`src/rtl/stream_mux_pkg.sv`:
```
// Shared types and helpers for the stream_mux_rr block.
//   state_e   : arbitration FSM state (waiting for a grant / locked to a packet)
//   sel_width : width of a channel index for a given channel count
package stream_mux_pkg;

  typedef enum logic {
    StIdle   = 1'b0,
    StLocked = 1'b1
  } state_e;

  // Channel-index width; never below 1 so ports stay legal for tiny configurations.
  function automatic int unsigned sel_width(input int unsigned num_ch);
    return (num_ch > 1) ? $clog2(num_ch) : 1;
  endfunction

endpackage

```
`src/rtl/rr_arbiter.sv`:
```
// Combinational round-robin arbiter.
// Searches req cyclically starting at the channel just after ptr and returns the
// first requester, both as a one-hot vector and as an index. No requester gives an
// all-zero grant and index 0.
//   req   in  NUM_CH  request per channel
//   ptr   in  SEL_W   last granted channel (search starts at ptr+1)
//   grant out NUM_CH  one-hot grant
//   index out SEL_W   index of the granted channel
module rr_arbiter
  import stream_mux_pkg::*;
#(
  parameter int unsigned  NUM_CH = 4,
  localparam int unsigned SEL_W  = sel_width(NUM_CH)
) (
  input  logic [NUM_CH-1:0] req,
  input  logic [SEL_W-1:0]  ptr,
  output logic [NUM_CH-1:0] grant,
  output logic [SEL_W-1:0]  index
);

  logic [SEL_W-1:0] cand;
  logic             found;

  always_comb begin
    grant = '0;
    index = '0;
    cand  = '0;
    found = 1'b0;
    // i runs 1..NUM_CH so ptr itself is visited last.
    for (int unsigned i = 1; i <= NUM_CH; i++) begin
      cand = SEL_W'((32'(ptr) + i) % NUM_CH);
      if (!found && req[cand]) begin
        found       = 1'b1;
        grant[cand] = 1'b1;
        index       = cand;
      end
    end
  end

endmodule

```
`src/rtl/stream_mux_rr.sv`:
```
// N-to-1 packet-preserving stream multiplexer with a registered output stage.
// A channel is chosen while idle (round-robin for MODE=0, external sel for MODE=1),
// then the mux stays locked to it until the beat carrying s_last is accepted.
//   sys_clk, sys_rst_n          clock, asynchronous active-low reset
//   s_data/s_valid/s_last       per-channel input streams (channel i at slice i)
//   s_ready                     per-channel accept, only the locked channel may see 1
//   sel                         channel select, only used when MODE=1
//   m_data/m_valid/m_last/m_chan registered output beat and its source channel
//   m_ready                     downstream accept
module stream_mux_rr
  import stream_mux_pkg::*;
#(
  parameter int unsigned  DATA_WIDTH = 32,
  parameter int unsigned  NUM_CH     = 4,
  parameter int unsigned  MODE       = 0,
  localparam int unsigned SEL_W      = sel_width(NUM_CH)
) (
  input  logic                         sys_clk,
  input  logic                         sys_rst_n,
  input  logic [NUM_CH*DATA_WIDTH-1:0] s_data,
  input  logic [NUM_CH-1:0]            s_valid,
  input  logic [NUM_CH-1:0]            s_last,
  output logic [NUM_CH-1:0]            s_ready,
  input  logic [SEL_W-1:0]             sel,
  output logic [DATA_WIDTH-1:0]        m_data,
  output logic                         m_valid,
  output logic                         m_last,
  output logic [SEL_W-1:0]             m_chan,
  input  logic                         m_ready
);

  state_e                state_q, state_d;
  logic [SEL_W-1:0]      grant_q, grant_d;
  logic [SEL_W-1:0]      rr_ptr_q, rr_ptr_d;
  logic [DATA_WIDTH-1:0] m_data_q, m_data_d;
  logic                  m_valid_q, m_valid_d;
  logic                  m_last_q, m_last_d;
  logic [SEL_W-1:0]      m_chan_q, m_chan_d;

  logic                  pick_valid;
  logic [SEL_W-1:0]      pick_idx;
  logic                  cur_valid, cur_last;
  logic [DATA_WIDTH-1:0] cur_data;
  logic                  out_free;
  logic                  accept;

  // Candidate channel for the next grant, evaluated only while idle.
  if (MODE == 0) begin : g_rr
    logic [NUM_CH-1:0] arb_grant;
    logic              unused_sel;

    rr_arbiter #(
      .NUM_CH (NUM_CH)
    ) u_arb (
      .req   (s_valid),
      .ptr   (rr_ptr_q),
      .grant (arb_grant),
      .index (pick_idx)
    );

    assign pick_valid = |arb_grant;
    assign unused_sel = ^sel;
  end else begin : g_sel
    logic unused_rr_ptr;

    // Out-of-range sel matches no channel, so the FSM simply stays idle.
    always_comb begin
      pick_valid = 1'b0;
      pick_idx   = sel;
      for (int unsigned c = 0; c < NUM_CH; c++) begin
        if (sel == SEL_W'(c) && s_valid[c]) begin
          pick_valid = 1'b1;
        end
      end
    end

    assign unused_rr_ptr = ^rr_ptr_q;
  end

  // Source mux driven only by the registered grant.
  always_comb begin
    cur_valid = 1'b0;
    cur_last  = 1'b0;
    cur_data  = '0;
    for (int unsigned c = 0; c < NUM_CH; c++) begin
      if (grant_q == SEL_W'(c)) begin
        cur_valid = s_valid[c];
        cur_last  = s_last[c];
        cur_data  = s_data[c*DATA_WIDTH +: DATA_WIDTH];
      end
    end
  end

  assign out_free = !m_valid_q || m_ready;
  assign accept   = (state_q == StLocked) && cur_valid && out_free;

  always_comb begin
    s_ready = '0;
    for (int unsigned c = 0; c < NUM_CH; c++) begin
      s_ready[c] = (state_q == StLocked) && (grant_q == SEL_W'(c)) && out_free;
    end
  end

  always_comb begin
    state_d   = state_q;
    grant_d   = grant_q;
    rr_ptr_d  = rr_ptr_q;
    m_data_d  = m_data_q;
    m_valid_d = m_valid_q;
    m_last_d  = m_last_q;
    m_chan_d  = m_chan_q;

    // A pending beat leaves on m_ready; a newly accepted beat below overrides this.
    if (m_ready) begin
      m_valid_d = 1'b0;
    end

    unique case (state_q)
      StIdle: begin
        if (pick_valid) begin
          grant_d = pick_idx;
          state_d = StLocked;
        end
      end
      StLocked: begin
        if (accept) begin
          m_data_d  = cur_data;
          m_valid_d = 1'b1;
          m_last_d  = cur_last;
          m_chan_d  = grant_q;
          if (cur_last) begin
            state_d  = StIdle;
            rr_ptr_d = grant_q;
          end
        end
      end
      default: state_d = StIdle;
    endcase
  end

  always_ff @(posedge sys_clk or negedge sys_rst_n) begin
    if (!sys_rst_n) begin
      state_q   <= StIdle;
      grant_q   <= '0;
      rr_ptr_q  <= SEL_W'(NUM_CH - 1);
      m_data_q  <= '0;
      m_valid_q <= 1'b0;
      m_last_q  <= 1'b0;
      m_chan_q  <= '0;
    end else begin
      state_q   <= state_d;
      grant_q   <= grant_d;
      rr_ptr_q  <= rr_ptr_d;
      m_data_q  <= m_data_d;
      m_valid_q <= m_valid_d;
      m_last_q  <= m_last_d;
      m_chan_q  <= m_chan_d;
    end
  end

  assign m_data  = m_data_q;
  assign m_valid = m_valid_q;
  assign m_last  = m_last_q;
  assign m_chan  = m_chan_q;

endmodule

```
`config.mk`:
```
export PLATFORM = ihp-sg13g2
export DESIGN_NAME = stream_mux_rr
export DESIGN_NICKNAME = d
export VERILOG_FILES = /design/src/rtl/stream_mux_pkg.sv /design/src/rtl/rr_arbiter.sv /design/src/rtl/stream_mux_rr.sv
export SDC_FILE = /design/constraint.sdc
export NUM_CORES = 1
export LEC_CHECK = 0
export BUFFER_PORTS_ARGS = -buffer_cell sg13g2_buf_4
export CAP_MARGIN = 25
export CELL_PAD_IN_SITES_DETAIL_PLACEMENT = 1
export CELL_PAD_IN_SITES_GLOBAL_PLACEMENT = 1
export CORE_MARGIN = 20
export CORE_UTILIZATION = 35
export DETAILED_ROUTE_END_ITERATION = 8
export PLACE_DENSITY_LB_ADDON = 0.05
export REMOVE_ABC_BUFFERS = 1
export SKIP_CTS_REPAIR_TIMING = 1
export SLEW_MARGIN = 20
export SYNTH_ARGS = -nofsm -noshare
export SYNTH_HDL_FRONTEND = slang
export SYNTH_SLANG_ARGS = --single-unit
```
`constraint.sdc`:
```
create_clock -name sys_clk -period 1.3 [get_ports sys_clk]
set_clock_uncertainty 0.1 [all_clocks]
set_input_delay 0.39 -clock sys_clk [delete_from_list [all_inputs] [get_ports sys_clk]]
set_output_delay 0.39 -clock sys_clk [all_outputs]
set_load 0.05 [all_outputs]
```
Yosys cells after proc, flatten, opt, wreduce, memory -nomap -nowiden
Cells that the tools add are included.
Storage, ports and cells
  register bits after elaboration: 41
  input bits: 141
  logic and storage cells: 99
Operators by class
  $add $sub $neg: 4
  order comparisons: 8
  equality and inequality tests: 3
  muxes and demuxes: 46
  bitwise operators: 4
  reductions and logical operators: 27
Operators with widths (count)
  32-bit 2-to-1 mux: 4
  1-bit 2-to-1 mux: 25
  1-bit logical AND: 17
  4-bit 2-to-1 mux: 4
  2-bit by 3-bit less-than comparator with 1-bit output, second input constant: 4
  4-bit OR: 3
  1-bit binary-select mux with 2-bit select: 4
  1-bit demux with 2-bit select: 4
  2-bit by 1-bit greater-or-equal comparator with 1-bit output, second input constant: 4
  2-bit 2-to-1 mux: 4
  2-bit by 1-bit adder with 2-bit output, second input constant: 2
  2-bit adder, second input constant: 2
  2-bit == test, second input constant: 2
  1-bit zero test: 4
  2-bit AND reduction: 2
  4-bit OR reduction: 1
  3-bit AND reduction: 1
  2-bit by 1-bit == test with 1-bit output, second input constant: 1
  2-bit zero test: 1
  1-bit case mux with 2 select lines: 1
  1-bit logical OR: 1
  1-bit inverter: 1

Longest topological paths before layout
Gate-level depths: netlist (run 1).
  depth in word-level cells: 16
  mapped depth: 7
  depth with buffers taken out: 4

Modules after synthesis
A second synthesis (run 1) with hierarchy kept.
Second synthesis, totals
  cells, all modules: 181
  area total of the unflattened synthesis: 4820.9 um2
By module, submodules not included
  stream_mux_rr: times used 1, cells each 150, area an instance 4519.7 um2, sequential area each 2008.5 um2
  rr_arbiter: times used 1, cells each 31, area an instance 301.2 um2, sequential area each 0.0 um2

Worst setup path after synthesis (run 1)
OpenSTA, ideal clock, no wires.
  path type: reg-to-output
  start: reg grant_q[0]
  end: out s_ready[1]
  arrival time: 1.193 ns
  data required time: 0.810 ns
  slack: -0.383 ns
  stages on the path, launching flop included: 6
  buffers on the path: 3
  cell sequence: dfrbpq_1 buf_8 buf_8 buf_2 inv_1 nor3_1
On the way
  longest elaborated chain between the ends: 3
Ends and longest elaborated chain
  start, declared: RTL line stream_mux_rr.sv:33  | logic [SEL_W-1:0] grant_q, grant_d;
  start signal, assigned: RTL line stream_mux_rr.sv:152  | grant_q <= grant_d;
  2-bit by 1-bit == test with 1-bit output: RTL line stream_mux_rr.sv:100  | s_ready[c] = (state_q == StLocked) && (grant_q == SEL_W'(c)) && out_free;
  1-bit logical AND (2 in series): RTL line stream_mux_rr.sv:100
  end, declared: RTL line stream_mux_rr.sv:23  | output logic [NUM_CH-1:0] s_ready,
No other way between the ends.

Worst setup path in the final report (run 1)
  start: in m_ready
  end: out s_ready[2]
On the way
  longest elaborated chain between the ends: 2
Ends and longest elaborated chain
  start, declared: RTL line stream_mux_rr.sv:29  | input logic m_ready
  1-bit logical OR: RTL line stream_mux_rr.sv:94  | assign out_free = !m_valid_q || m_ready;
  1-bit logical AND: RTL line stream_mux_rr.sv:100
No other way between the ends.

==> results of run 1 <==
[layout make-up]
| class | instances | area share (%) |
|---|---|---|
| multi-input cells | 101 | 29.7 |
| clock buffers | 9 | 1.72 |
| repair buffers | 222 | 41.1 |
| inverters | 7 | 0.502 |
| clock inverters | 7 | 0.502 |
| flip-flops and latches | 41 | 26.5 |
[cell usage in the layout (no fill, tap or decap)]
master,count
nand2_1,5
nor2b_1,1
a21oi_1,3
and2_1,1
nor2_1,2
buf_2,7
buf_1,21
nor3_1,1
dfrbpq_1,40
nor3_2,2
nand2b_2,1
mux4_1,34
nor2_2,2
or2_1,1
dfrbpq_2,1
a221oi_1,2
o21ai_1,4
inv_1,14
mux2_1,35
buf_4,193
nand3_1,4
buf_8,10
a22oi_1,1
a21o_1,2
[final timing paths]
path	from	to	slack, ps	cells after the start
min in group asynchronous	sys_rst_n	m_data[2]$_DFFE_PN0P_	270	1
min reg2reg	m_chan[0]$_DFFE_PN0P_	m_chan[0]$_DFFE_PN0P_	190	2
min	m_chan[0]$_DFFE_PN0P_	m_chan[0]$_DFFE_PN0P_	190	2
max reg2reg	grant_q[1]$_DFFE_PN0P_	m_data[19]$_DFFE_PN0P_	40	4
max in group asynchronous	sys_rst_n	m_data[11]$_DFFE_PN0P_	500	3
max	m_ready	s_ready[2]	-120	6
[synthesized netlist by cell type (all sizes together), types with 2 or more instances]
library cell   n  share of area, %
a21oi          3              0.60
nor3           3              0.60
dfrbpq        41                44
mux2          35                14
nand2          5              0.80
nand3          4              0.80
inv            7              0.84
mux4          34                29
a21o           2              0.56
buf           13               5.8
a221oi         2              0.64
o21ai          4              0.80
nor2           4              0.64
[per-stage QoR]
| stage | cell area [um2] | power (mW) | TNS [ps] |
|---|---|---|---|
| 3_3_place_gp | 7290 | 7.74 | -3970 |
| 3_5_place_dp | 7290 | 7.80 | -4760 |
| 5_1_grt | 7590 | 8.84 | -763 |
| 4_1_cts | 7460 | 8.38 | -748 |
| 6_report | 7590 | 8.43 | -384 |
| 2_1_floorplan | 4270 | 6.32 | -74940 |
[critical path, cell delays in order]
cell and delay, ps:
buf_8 50, nand2b_2 90, nand3_1 100, buf_4 110
nor2_2 80, buf_8 100
[layer usage]
metal | GRT usage, % | routed length [um] | up-vias
Metal5 | 0 | 0 | -
Metal4 | 0 | 98 | 0
Metal3 | 11.3 | 5500 | 18
Metal2 | 20.9 | 8140 | 913
Metal1 | - | - | 1155
[state kept, by name, summed over array words and instances, names as in the netlist]
signal    flops
state_q       1
m_valid       1
m_last        1
rr_ptr_q      2
m_chan        2
grant_q       2
m_data       32
[power by group]
group	switching [mW]	internal (mW)	total, mW
Clock	0.294	0.270	0.564
Combinational	2.21	2.78	5.00
Sequential	0.253	2.62	2.87
Total	2.76	5.67	8.43
[logic make-up (layout without fill, tap and decap cells)]
kind of cell,count (synthesis),in the layout,synth area share (%)
muxes,69,69,42.6
buffers and inverters,20,245,6.68
AOI/OAI and AO/OA,12,12,2.84
DFF,41,41,44.3
and+or+nand+nor,20,20,3.64
==> flow_summary.toml, run 1 <==
[finish]
area_growth_syn_to_layout_pct = 67.4
diodes = 0
fin_cells = 387
finish.net_count = 523
drive_above_1_share_pct = 55.8
ff_latch_area_um2 = 2010
postLayoutCoreUtil_pct = 61.1
fillers = 734
multi_input_area_um2 = 2250

[sta]
hold_ws_ps = 187
tightest_slew_ps = 240
setup_viol = 4
relSlewSlack_pct = 90.4
min_period_ps = 1420
grt_setup_unrepaired = "true"
finalWorstSetupSlack_ps = -119
fmax_mhz = 704
hold_viol_final = 0
slew_violations = 0
fin_crit_sh_pct = 109
drv_fanout = 0

[synth]
synthCells = 162
syn_avg_cell_area_um2 = 28.0
ys_seq_elements = 41
synth.distinct_cells = 21
ys_warn_count = 1
syn_area_um2 = 4540
synth_flop_cell = "dfrbpq_1"
seq_area_frac_synth_pct = 44.3

[drt]
drtIter0Drc = 87
wl_um = 13700
drc = 0
drtAntennaViolNets = 0
viasPerCell = 5.39
drt_pre_antenna_iters = 4
vias = 2086
wire_per_inst_um = 35.5

[floorplanning]
die_y_um = 154
start_util_pct = 36.5
nWellTaps = 0
boundaryPins = 181
die_area_um2 = 23700
fp.dieW_um = 154
fp-row-count = 29
coreArea_um2 = 12400

[clock_tree]
clk_pin_slew_ps = 40
root_buffer = "buf_4"
insertion_delay_ps = 230
htreeDepth = 3
ctsLongestPathBuffers = 2
cts_tree = "built"
numCtsBuffers = 9
cts.sinks = 41

[global_route]
antenna_found_initial = 0
grt.total_usage_pct = 7.76
grt_pass1_vias = 2396
grt-ovfl-total = 0
grt_max_degree = 9
grt_first_pass_wirelength_um = 19500

[pwr]
power_density_nw_per_um2 = 1110
ir_drop_uv = 15000
cellLeakagePower_nw = 346

[placement]
dp_slack_ps = -206
placed_cells = 368
port_buffers = 178
hpwl_um = 12100
globalplace.congestion = 0.562

[status]
violations = "setup timing"
status = "complete, but fails checks"

[critical_path]
cp-start-kind = "primary input"
endpoint_kind = "primary output"
path_class = "in2out"
critPathArrivalTime_ps = 930
cp_max_fo = 4
required_ps = 810

[worst_hold_path]
hold_class = "reg2reg"

[run]
cap_violations = 0
No activity file was read; power rests on OpenSTA's default activity.
==> run 2, diff against run 1 <==
Settings changed: SETUP_SLACK_MARGIN set to 0.2.
==> flow_summary.toml, run 2 (synthesis gave the netlist of run 1 again) <==
[status]
status = "complete, but fails checks"
violations = "setup timing"

[drt]
drtAntennaViolNets = 0
drt_pre_antenna_iters = 4
wl_um = 13800
wire_per_inst_um = 35.3
drtIter0Drc = 104
vias = 2106
viasPerCell = 5.39
drc = 0

[finish]
drive_above_1_share_pct = 55.5
final_area_um2 = 7720
postLayoutCoreUtil_pct = 62.2
finish.net_count = 527
final_common_cell = "buf_4"
area_growth_syn_to_layout_pct = 70.3
fillers = 729
diodes = 0
largest_reg_flops = 32
final_cell_mix = "buf_4, dfrbpq_1, mux2_1"

[critical_path]
crit_path_frequent_cell = "buf_8"
path_class = "in2out"
r2r_cells = 7
slowest_stage = "nand3_1"
cp_max_fo = 4
endpoint_kind = "primary output"
r2r-start = "grant_q[0]$_DFFE_PN0P_"
worstPathCellList = "buf_8 -> nand2b_2 -> nand3_1 -> buf_4 -> nor2_2 -> buf_8"
cp-start-kind = "primary input"
max_stage_delay_ps = 110
rrSetupSlack_ps = 40
required_ps = 810
r2r_end = "m_data[2]$_DFFE_PN0P_"
critPathArrivalTime_ps = 940

[sta]
relSlewSlack_pct = 90.5
setup_viol = 4
grt_setup_unrepaired = "true"
finalWorstSetupSlack_ps = -131
drv_fanout = 0
fmax_mhz = 699
slew_violations = 0
fin_crit_sh_pct = 110
tightest_slew_ps = 238
min_period_ps = 1430
hold_viol_final = 0

[floorplanning]
nWellTaps = 0
fp.dieW_um = 154
coreArea_um2 = 12400
die_area_um2 = 23700
die_y_um = 154
fp-row-count = 29
start_util_pct = 36.5
boundaryPins = 181

[placement]
dpl_cell_area_um2 = 7290
dp_slack_ps = -206
hpwl_um = 12100
port_buffers = 178
globalplace.congestion = 0.562

[pwr]
cellLeakagePower_nw = 341
power_density_nw_per_um2 = 1120
ir_drop_uv = 21000

[worst_hold_path]
hold_class = "reg2reg"
min_to = "m_chan[0]$_DFFE_PN0P_"
whs_path_depth = 2
hp-start = "m_chan[0]$_DFFE_PN0P_"

[clock_tree]
insertion_delay_ps = 230
root_buffer = "buf_4"
numCtsBuffers = 9
htreeDepth = 3
ctsLongestPathBuffers = 2
clk_pin_slew_ps = 40
cts.sinks = 41
cts_tree = "built"

[run]
cap_violations = 0

[global_route]
grt.total_usage_pct = 7.76
grt_first_pass_wirelength_um = 19500
grt_pass1_vias = 2396
grt-ovfl-total = 0
antenna_found_initial = 0
grt_max_degree = 9
[run 2: per-layer routing]
metal / wire length, um / up-vias / GRT usage [%]
Metal5: 0 / - / 0
Metal4: 92 / 0 / 0
Metal3: 5530 / 18 / 11.3
Metal2: 8200 / 926 / 20.9
Metal1: - / 1162 / -
[run 2: area by class of cell]
cell class / instances / area (um2) / area share (%)
flip-flops and latches: 41 / 2010 / 26.0
clock inverters: 7 / 38.1 / 0.493
inverters: 7 / 38.1 / 0.493
multi-input cells: 101 / 2250 / 29.2
clock buffers: 9 / 131 / 1.69
repair buffers: 226 / 3260 / 42.1
[run 2: where the power goes]
group	total (mW)	internal [mW]	switching [mW]
clock	0.565	0.270	0.295
combinational	5.21	2.97	2.24
sequential	2.89	2.62	0.268
[run 2: how the worst max path moves through the flow]
stage                            from                      end  slack, ps  cells past startpoint
5_1_grt                       m_ready               s_ready[2]       -170                      6
3_3_place_gp                  m_ready   m_data[14]$_DFFE_PN0P_       -130                      8
6_report                      m_ready               s_ready[2]       -130                      6
4_1_cts        grant_q[0]$_DFFE_PN0P_               s_ready[1]       -230                      4
2_1_floorplan  grant_q[0]$_DFFE_PN0P_  rr_ptr_q[0]$_DFFE_PN1P_      -2110                      4
3_5_place_dp                  m_ready               s_ready[2]       -210                      5
[run 2: critical path: cells and delay by family]
kind,cells,cell delay [ps]
and+or+nand+nor,3,280
buffers and inverters,3,260
[run 2: through the flow]
step	hold slack (ps)	power, mW	TNS (ps)	cells
2_1_floorplan	225	6.32	-74940	149
3_3_place_gp	178	7.74	-3970	368
3_5_place_dp	178	7.80	-4760	368
4_1_cts	191	8.38	-748	384
5_1_grt	205	9.06	-739	391
6_report	186	8.66	-405	391
